File: src/rtl/wb_cmd_pkg.sv
// Shared types for the command-to-Wishbone master: FSM states, the response
// bundle and the timeout counter sizing helper.
package wb_cmd_pkg;

    // Widest data bus the response bundle can carry; narrower buses zero-extend.
    localparam int RSP_DATA_MAX = 64;

    typedef enum logic [1:0] {
        IDLE,
        REQ,
        WAIT,
        RESP
    } state_t;

    typedef struct packed {
        logic [RSP_DATA_MAX-1:0] rdata;
        logic                    err;
        logic                    timeout;
    } rsp_t;

    function automatic int tmo_cnt_width(input int cycles);
        return (cycles < 1) ? 1 : $clog2(cycles + 1);
    endfunction

endpackage

File: src/rtl/wishbone_if.sv
// Classic single-transfer Wishbone bus with pipelined stall.
interface wishbone_if #(
    parameter int DATA_WIDTH = 32,
    parameter int ADDR_WIDTH = 32
);
    logic                    cyc;
    logic                    stb;
    logic                    we;
    logic [ADDR_WIDTH-1:0]   addr;
    logic [DATA_WIDTH-1:0]   wdata;
    logic [DATA_WIDTH/8-1:0] sel;
    logic                    stall;
    logic                    ack;
    logic [DATA_WIDTH-1:0]   rdata;
    logic                    err;

    modport master (
        output cyc, stb, we, addr, wdata, sel,
        input  stall, ack, rdata, err
    );

    modport slave (
        input  cyc, stb, we, addr, wdata, sel,
        output stall, ack, rdata, err
    );
endinterface

File: src/rtl/wb_cmd_master.sv
// Turns one valid/ready command into one Wishbone transaction and returns the
// outcome (data, err, timeout) on a valid/ready response stream.
module wb_cmd_master
    import wb_cmd_pkg::*;
#(
    parameter int DATA_WIDTH     = 32,
    parameter int ADDR_WIDTH     = 32,
    parameter int TIMEOUT_CYCLES = 256
) (
    input  logic                    i_clk,
    input  logic                    i_rst,
    input  logic                    i_cmd_valid,
    output logic                    o_cmd_ready,
    input  logic                    i_cmd_we,
    input  logic [ADDR_WIDTH-1:0]   i_cmd_addr,
    input  logic [DATA_WIDTH-1:0]   i_cmd_wdata,
    input  logic [DATA_WIDTH/8-1:0] i_cmd_sel,
    output logic                    o_rsp_valid,
    input  logic                    i_rsp_ready,
    output logic [DATA_WIDTH-1:0]   o_rsp_rdata,
    output logic                    o_rsp_err,
    output logic                    o_rsp_timeout,
    wishbone_if.master              wb
);
    localparam int CW = tmo_cnt_width(TIMEOUT_CYCLES);

    state_t                  r_state, w_state_nxt;
    logic                    r_we;
    logic [ADDR_WIDTH-1:0]   r_addr;
    logic [DATA_WIDTH-1:0]   r_wdata;
    logic [DATA_WIDTH/8-1:0] r_sel;
    logic [CW-1:0]           r_cnt;
    logic [CW-1:0]           w_cnt_inc;
    rsp_t                    r_rsp, w_rsp_nxt;
    logic                    w_cmd_ready, w_accept, w_capture, w_take, w_tmo;
    logic                    w_cyc, w_stb, w_rsp_valid;
    logic                    w_unused_rsp;

    // The count after this edge; abort fires only if it reaches the limit with
    // no usable ack/err, so an ack on that very edge still wins.
    assign w_cnt_inc = r_cnt + CW'(1);
    assign w_tmo     = (TIMEOUT_CYCLES != 0) && (w_cnt_inc == CW'(TIMEOUT_CYCLES));
    assign w_accept  = w_cmd_ready && i_cmd_valid;

    always_ff @(posedge i_clk) begin
        if (i_rst) r_state <= IDLE;
        else       r_state <= w_state_nxt;
    end

    always_comb begin
        w_state_nxt = r_state;
        w_cmd_ready = 1'b0;
        w_cyc       = 1'b0;
        w_stb       = 1'b0;
        w_rsp_valid = 1'b0;
        w_take      = 1'b0;
        w_capture   = 1'b0;
        w_rsp_nxt   = '0;
        unique case (r_state)
            IDLE: begin
                w_cmd_ready = !i_rst;
                if (i_cmd_valid && !i_rst) w_state_nxt = REQ;
            end
            REQ: begin
                w_cyc  = 1'b1;
                w_stb  = 1'b1;
                // A stalled strobe was not taken, so ack/err with it mean nothing.
                w_take = !wb.stall && (wb.ack || wb.err);
                if (w_take || w_tmo) begin
                    w_capture   = 1'b1;
                    w_state_nxt = RESP;
                end else if (!wb.stall) begin
                    w_state_nxt = WAIT;
                end
            end
            WAIT: begin
                w_cyc  = 1'b1;
                w_take = wb.ack || wb.err;
                if (w_take || w_tmo) begin
                    w_capture   = 1'b1;
                    w_state_nxt = RESP;
                end
            end
            RESP: begin
                w_rsp_valid = 1'b1;
                if (i_rsp_ready) w_state_nxt = IDLE;
            end
            default: w_state_nxt = IDLE;
        endcase

        if (w_take) begin
            w_rsp_nxt.err = wb.err;
            if (wb.ack && !wb.err && !r_we) w_rsp_nxt.rdata = RSP_DATA_MAX'(wb.rdata);
        end else begin
            w_rsp_nxt.err     = 1'b1;
            w_rsp_nxt.timeout = 1'b1;
        end
    end

    always_ff @(posedge i_clk) begin
        if (i_rst) begin
            r_we    <= 1'b0;
            r_addr  <= '0;
            r_wdata <= '0;
            r_sel   <= '0;
            r_cnt   <= '0;
            r_rsp   <= '0;
        end else begin
            if (w_accept) begin
                r_we    <= i_cmd_we;
                r_addr  <= i_cmd_addr;
                r_wdata <= i_cmd_wdata;
                r_sel   <= i_cmd_sel;
                r_cnt   <= '0;
            end else if (r_state == REQ || r_state == WAIT) begin
                r_cnt <= w_cnt_inc;
            end
            if (w_capture) r_rsp <= w_rsp_nxt;
        end
    end

    assign o_cmd_ready   = w_cmd_ready;
    assign o_rsp_valid   = w_rsp_valid;
    assign o_rsp_rdata   = r_rsp.rdata[DATA_WIDTH-1:0];
    assign o_rsp_err     = r_rsp.err;
    assign o_rsp_timeout = r_rsp.timeout;

    // Bits above DATA_WIDTH are always zero; fold them so they are consumed.
    assign w_unused_rsp  = |r_rsp.rdata;

    assign wb.cyc   = w_cyc;
    assign wb.stb   = w_stb;
    assign wb.we    = r_we;
    assign wb.addr  = r_addr;
    assign wb.wdata = r_wdata;
    assign wb.sel   = r_sel;

endmodule

File: src/flat_wrapper.sv
// flat-port wrapper written by rule: the top's interface ports become plain ports
module wb_cmd_master_flat import wb_cmd_pkg::*;
#(
    parameter int DATA_WIDTH     = 32,
    parameter int ADDR_WIDTH     = 32,
    parameter int TIMEOUT_CYCLES = 256
)
  (i_clk, i_rst, i_cmd_valid, o_cmd_ready, i_cmd_we, i_cmd_addr, i_cmd_wdata, i_cmd_sel, o_rsp_valid, i_rsp_ready, o_rsp_rdata, o_rsp_err, o_rsp_timeout, wb_cyc, wb_stb, wb_we, wb_addr, wb_wdata, wb_sel, wb_stall, wb_ack, wb_rdata, wb_err);
  wishbone_if #(.DATA_WIDTH(DATA_WIDTH), .ADDR_WIDTH(ADDR_WIDTH)) wb_i ();
  input  logic i_clk;
  input  logic i_rst;
  input  logic i_cmd_valid;
  output logic o_cmd_ready;
  input  logic i_cmd_we;
  input  logic [ADDR_WIDTH-1:0] i_cmd_addr;
  input  logic [DATA_WIDTH-1:0] i_cmd_wdata;
  input  logic [DATA_WIDTH/8-1:0] i_cmd_sel;
  output logic o_rsp_valid;
  input  logic i_rsp_ready;
  output logic [DATA_WIDTH-1:0] o_rsp_rdata;
  output logic o_rsp_err;
  output logic o_rsp_timeout;
  output wire logic [$bits(wb_i.cyc)-1:0] wb_cyc;
  output wire logic [$bits(wb_i.stb)-1:0] wb_stb;
  output wire logic [$bits(wb_i.we)-1:0] wb_we;
  output wire logic [$bits(wb_i.addr)-1:0] wb_addr;
  output wire logic [$bits(wb_i.wdata)-1:0] wb_wdata;
  output wire logic [$bits(wb_i.sel)-1:0] wb_sel;
  input wire logic [$bits(wb_i.stall)-1:0] wb_stall;
  input wire logic [$bits(wb_i.ack)-1:0] wb_ack;
  input wire logic [$bits(wb_i.rdata)-1:0] wb_rdata;
  input wire logic [$bits(wb_i.err)-1:0] wb_err;
  assign wb_cyc = wb_i.cyc;
  assign wb_stb = wb_i.stb;
  assign wb_we = wb_i.we;
  assign wb_addr = wb_i.addr;
  assign wb_wdata = wb_i.wdata;
  assign wb_sel = wb_i.sel;
  assign wb_i.stall = wb_stall;
  assign wb_i.ack = wb_ack;
  assign wb_i.rdata = wb_rdata;
  assign wb_i.err = wb_err;
  wb_cmd_master #(.DATA_WIDTH(DATA_WIDTH), .ADDR_WIDTH(ADDR_WIDTH), .TIMEOUT_CYCLES(TIMEOUT_CYCLES)) u_core (.i_clk(i_clk), .i_rst(i_rst), .i_cmd_valid(i_cmd_valid), .o_cmd_ready(o_cmd_ready), .i_cmd_we(i_cmd_we), .i_cmd_addr(i_cmd_addr), .i_cmd_wdata(i_cmd_wdata), .i_cmd_sel(i_cmd_sel), .o_rsp_valid(o_rsp_valid), .i_rsp_ready(i_rsp_ready), .o_rsp_rdata(o_rsp_rdata), .o_rsp_err(o_rsp_err), .o_rsp_timeout(o_rsp_timeout), .wb(wb_i));
endmodule
File: config.mk
export PLATFORM = asap7
export DESIGN_NAME = wb_cmd_master_flat
export DESIGN_NICKNAME = d
export VERILOG_FILES = /design/src/rtl/wb_cmd_pkg.sv /design/src/rtl/wishbone_if.sv /design/src/rtl/wb_cmd_master.sv /design/src/flat_wrapper.sv
export SDC_FILE = /design/constraint.sdc
export NUM_CORES = 1
export LEC_CHECK = 0
export CAP_MARGIN = 20
export CORE_MARGIN = 2
export CORE_UTILIZATION = 60
export CORNER = BC
export DETAILED_ROUTE_END_ITERATION = 8
export DONT_BUFFER_PORTS = 1
export GPL_TIMING_DRIVEN = 0
export PLACE_DENSITY = 0.78
export SLEW_MARGIN = 20
export SYNTH_ARGS = -nofsm -noshare
export SYNTH_HDL_FRONTEND = slang
export SYNTH_SLANG_ARGS = --single-unit
File: constraint.sdc
# times in ps, capacitances in fF
create_clock -name i_clk -period 314 [get_ports i_clk]
set_clock_uncertainty 5 [all_clocks]
set_input_delay 62.8 -clock i_clk [delete_from_list [all_inputs] [get_ports i_clk]]
set_output_delay 62.8 -clock i_clk [all_outputs]
set_load 5 [all_outputs]
==> flow_results.org <==
** Power and ir drop
- Net switching power :: 0.585 mW
- Total internal power :: 1.27 mW
- Worst ir drop on vdd :: about 0.0090 V
- Of the total power, registers draw 0.401.
- Of the total power, the share spent switching nets is 0.315.
- Fraction of power consumed by the clock network :: 0.343
- In this run the static leakage power is 47.5 nW.
- Share of total power in combinational logic :: 0.256
- Areal power density over the cells :: about 23,000 mW/mm2

** Setup path
- The critical path in this run is classified as flip-flop to output pin.
- Slowest-stage cell, CP :: XNOR2x2_ASAP7_75t_R
- WP data arrival :: 186 ps
- Endpoint required time on the critical path :: around 250 ps
- Logic depth of the worst register-to-register path :: 5
- The worst setup path is launched from a flip-flop.
- STA classifies the critical path endpoint as an output pin.
- In this design, the stage delay of the slowest critical-path cell is 39 ps.
- Cells along the critical path :: BUFx3 > XNOR2x2 > INVx1
- Crit path max fanout :: 10

** Floorplanning
- Starting utilization of the core area :: 0.620
- In this run the core area contains 38 standard-cell rows.
- Die extent in y :: 14.5 um
- The die covers 211 um2.
- Overall die width :: 14.5 um
- The floorplan step defined a core boundary enclosing 107 um2.
- 215 I/O pins were placed.

** Clock network
- CTS tree :: built
- Clock-pin slew reported for the worst setup and hold paths after clock tree synthesis :: 17 ps
- Maximum clock insertion buffer count :: 2
- Insertion delay of the later-clocked pin in the worst-skew pair :: 60 ps
- Setup Fix Bufs, Post-CTS :: 0
- The H-tree was split into 4 levels.
- CTS placed an instance of BUFx2_ASAP7_75t_R at the clock tree root.
- Buffers inserted during clock tree synthesis total 17.
- The clock drives 114 sinks.

** Timing
- Setup violations remaining at the end of the flow were counted as 0.
- Least setup slack across all paths after layout :: 60.4 ps
- Total negative slack :: 0 ps
- Headroom to the max-slew limit came out at 0.839.
- Post-route minimum period :: 254 ps
- Timing would allow up to 3940 MHz.
- RSZ-0062 raised after global routing :: no
- The number of pins exceeding their max-slew limit in the final report came to 0.
- Of the available clock period, the critical path in the final layout requires 0.808.
- Actual transition at the worst max-transition pin :: between 50 and 60 ps
- Number of endpoints with negative hold slack in the final report :: 0

** Finish
- 0 antenna diodes ended up in the layout.
- Layout Cells excl Fill :: 699
- Layout overhead on the synthesized area :: 22.3%
- Core utilization of the finished layout :: 0.758
- Fin area :: 81.5 um2
- The filler cells instantiated in the layout total 452.
- Final nets :: slightly above 700
- Fraction of layout instances using a drive strength above 1 :: 0.445

** Logic synthesis
- Post-synth cell types :: 25
- Syn nets :: 596
- Yosys warning total :: 1
- Of the synthesized area, sequential elements account for 0.499.
- Area of the mapped netlist :: 66.6 um2
- Mean instance size in the synthesized netlist :: around 0.14 um2
- Synthesis inferred 114 register bits.
- Number of cells produced by synthesis :: 488

** Placement
- Placed cells :: 564
- Input and output buffers added on the ports amount to 0.
- OpenSTA, run right after detailed placement, puts the worst setup slack at 88.9 ps.
- Final weighted congestion of routability-driven global placement :: 0.577
- Detailed placement ended at an HPWL of 1280 um.
- Area after DPL :: 68.8 um2

** Routing
- # DRC :: 0
- Routed wire per std cell :: 2.39 um
- After detailed routing, the number of vias per cell comes to 7.16.
- The first detailed-routing pass ran for 4 iterations.
- Total number of vias :: 5,007
- Total Wirelength :: approximately 1700 um
- Number of routed nets with antenna violations :: 0
- First DRT Iteration DRCs :: 161

** Status
- The run finished with clean final reports.

** Global routing
- Wire length of the first global-routing pass :: between 2000 and 3000 um
- The number of global-route vias before repair is between 4,000 and 5,000.
- The total overflow left after global routing is 0.
- All-layer global routing usage :: 0.0928
- Entering global routing, the biggest net connects 17 pins.

** Hold path
- Along the worst hold path, the cell count comes to 2.
- Path category of the worst min-delay check :: primary input to flip-flop

** Job
- The tool flagged a number of max-cap violations equal to 0.
## metrics by stage
| step | power (mW) | hold WS, ps |
|---|---|---|
| 3_5_place_dp | 1.21 | 35.7 |
| 6_report | 1.86 | 8.70 |
| 2_1_floorplan | 1.17 | 34.0 |
| 4_1_cts | 1.86 | 2.44 |
| 5_1_grt | 1.90 | 3.73 |
| 3_3_place_gp | 1.21 | 35.4 |
## critical path: cells and delay by family (launching register included)
kind                   cells  cell delay (ps)
XOR/XNOR                   1               39
buffers and inverters      2               47
flip-flops                 1               37
## cell usage in the layout, fill, tap and decap left out, types with 3 or more instances in the layout
cell,synthesis,routed
OA21x2_ASAP7_75t_R,73,73
OR4x1_ASAP7_75t_R,5,5
AND2x2_ASAP7_75t_R,7,7
OR3x1_ASAP7_75t_R,4,4
DFFHQNx1_ASAP7_75t_R,114,114
INVx5_ASAP7_75t_R,0,3
XOR2x2_ASAP7_75t_R,3,3
BUFx12_ASAP7_75t_R,0,5
BUFx24_ASAP7_75t_R,0,4
AO32x2_ASAP7_75t_R,12,12
BUFx6f_ASAP7_75t_R,3,3
BUFx2_ASAP7_75t_R,25,130
NOR2x1_ASAP7_75t_R,4,4
AOI211x1_ASAP7_75t_R,4,4
AO32x1_ASAP7_75t_R,21,21
AND3x1_ASAP7_75t_R,9,9
BUFx4_ASAP7_75t_R,0,16
OAI21x1_ASAP7_75t_R,72,72
OR2x2_ASAP7_75t_R,4,4
BUFx3_ASAP7_75t_R,6,6
INVx1_ASAP7_75t_R,109,109
NAND2x1_ASAP7_75t_R,3,3
## synth_stat cells
library cell          instances  area, um2
AO32x1_ASAP7_75t_R           21       2.45
OA31x2_ASAP7_75t_R            2      0.437
NOR2x1_ASAP7_75t_R            4      0.350
OR3x1_ASAP7_75t_R             4      0.350
AOI211x1_ASAP7_75t_R          4      0.700
OA21x2_ASAP7_75t_R           73       7.45
AO211x2_ASAP7_75t_R           1      0.233
OR4x1_ASAP7_75t_R             5      0.510
XOR2x2_ASAP7_75t_R            3      0.481
INVx2_ASAP7_75t_R             2      0.117
AO32x2_ASAP7_75t_R           12       1.57
AND3x1_ASAP7_75t_R            9      0.787
NOR3x1_ASAP7_75t_R            1      0.160
DFFHQNx1_ASAP7_75t_R        114       33.2
OA22x2_ASAP7_75t_R            1      0.146
BUFx2_ASAP7_75t_R            25       1.82
INVx1_ASAP7_75t_R           109       4.77
BUFx3_ASAP7_75t_R             6      0.525
AND2x2_ASAP7_75t_R            7      0.612
XNOR2x2_ASAP7_75t_R           2      0.321
NAND2x1_ASAP7_75t_R           3      0.262
OA211x2_ASAP7_75t_R           1      0.117
OAI21x1_ASAP7_75t_R          72       8.40
OR2x2_ASAP7_75t_R             4      0.350
BUFx6f_ASAP7_75t_R            3      0.437
## layout make-up
class	instances	area [um2]	share of cell area
Tap cell	76	2.22	0.0272
Timing Repair Buffer	103	7.51	0.0922
Inverter	111	4.88	0.0599
Clock buffer	27	4.69	0.0576
Sequential cell	114	33.2	0.408
Multi-Input combinational cell	229	25.7	0.315
Buffer	34	2.78	0.0342
Clock inverter	5	0.452	0.00555
## registers in the layout, summed over array words and instances (netlist names)
register              cells
u_core.r_state            2
u_core.o_rsp_rdata       32
u_core.wb.sel             4
u_core.wb.addr           32
u_core.wb.wdata          32
u_core.o_rsp_timeout      1
u_core.o_rsp_err          1
u_core.r_cnt              9
u_core.wb.we              1
## layer usage
| metal | wire, um | global-route usage | share of wire |
|---|---|---|---|
| M7 | 0 | 0 | 0 |
| M6 | 0 | 0 | 0 |
| M5 | 140 | 0.0474 | 0.084 |
| M4 | 275 | 0.0694 | 0.16 |
| M3 | 746 | 0.178 | 0.45 |
| M2 | 510 | 0.164 | 0.30 |
## power groups by stage
stage | Clock, mW | Sequential, mW | Combinational (mW)
after floorplan | 0 | 0.759 | 0.409
after global placement | 0 | 0.763 | 0.442
after detailed placement | 0 | 0.766 | 0.446
after CTS | 0.641 | 0.746 | 0.475
after global routing | 0.659 | 0.750 | 0.494
final | 0.639 | 0.745 | 0.475
## logic make-up (layout without fill, tap and decap cells)
| kind of cell | Yosys count | count (layout) | synth area share |
|---|---|---|---|
| simple gates | 37 | 37 | 0.0508 |
| buf+inv | 145 | 280 | 0.115 |
| flops | 114 | 114 | 0.499 |
| xor+xnor | 5 | 5 | 0.0120 |
| compound gates | 187 | 187 | 0.323 |
## worst paths after layout
path	startpoint	slack [ps]	endpoint
setup / recovery	u_core.r_state[1]$_SDFFE_PP0P_	60	wb_cyc
hold / removal	i_rsp_ready	9	u_core.r_state[1]$_SDFFE_PP0P_
setup reg to reg	u_core.r_cnt[4]$_SDFFE_PP0P_	106	u_core.o_rsp_rdata[26]$_SDFFE_PP0P_
hold reg to reg	u_core.o_rsp_timeout$_SDFFE_PP0P_	36	u_core.o_rsp_timeout$_SDFFE_PP0P_
## repair_timing
| action | 4_1_cts | 5_1_grt |
|---|---|---|
| endpoints found under the hold margin | 101 | 1 |
| resized for setup | 0 | 0 |
| hold buffers | 101 | 2 |
| endpoints found under the setup margin | 0 | 0 |
Note: power is estimated with default switching activity, not from simulation.
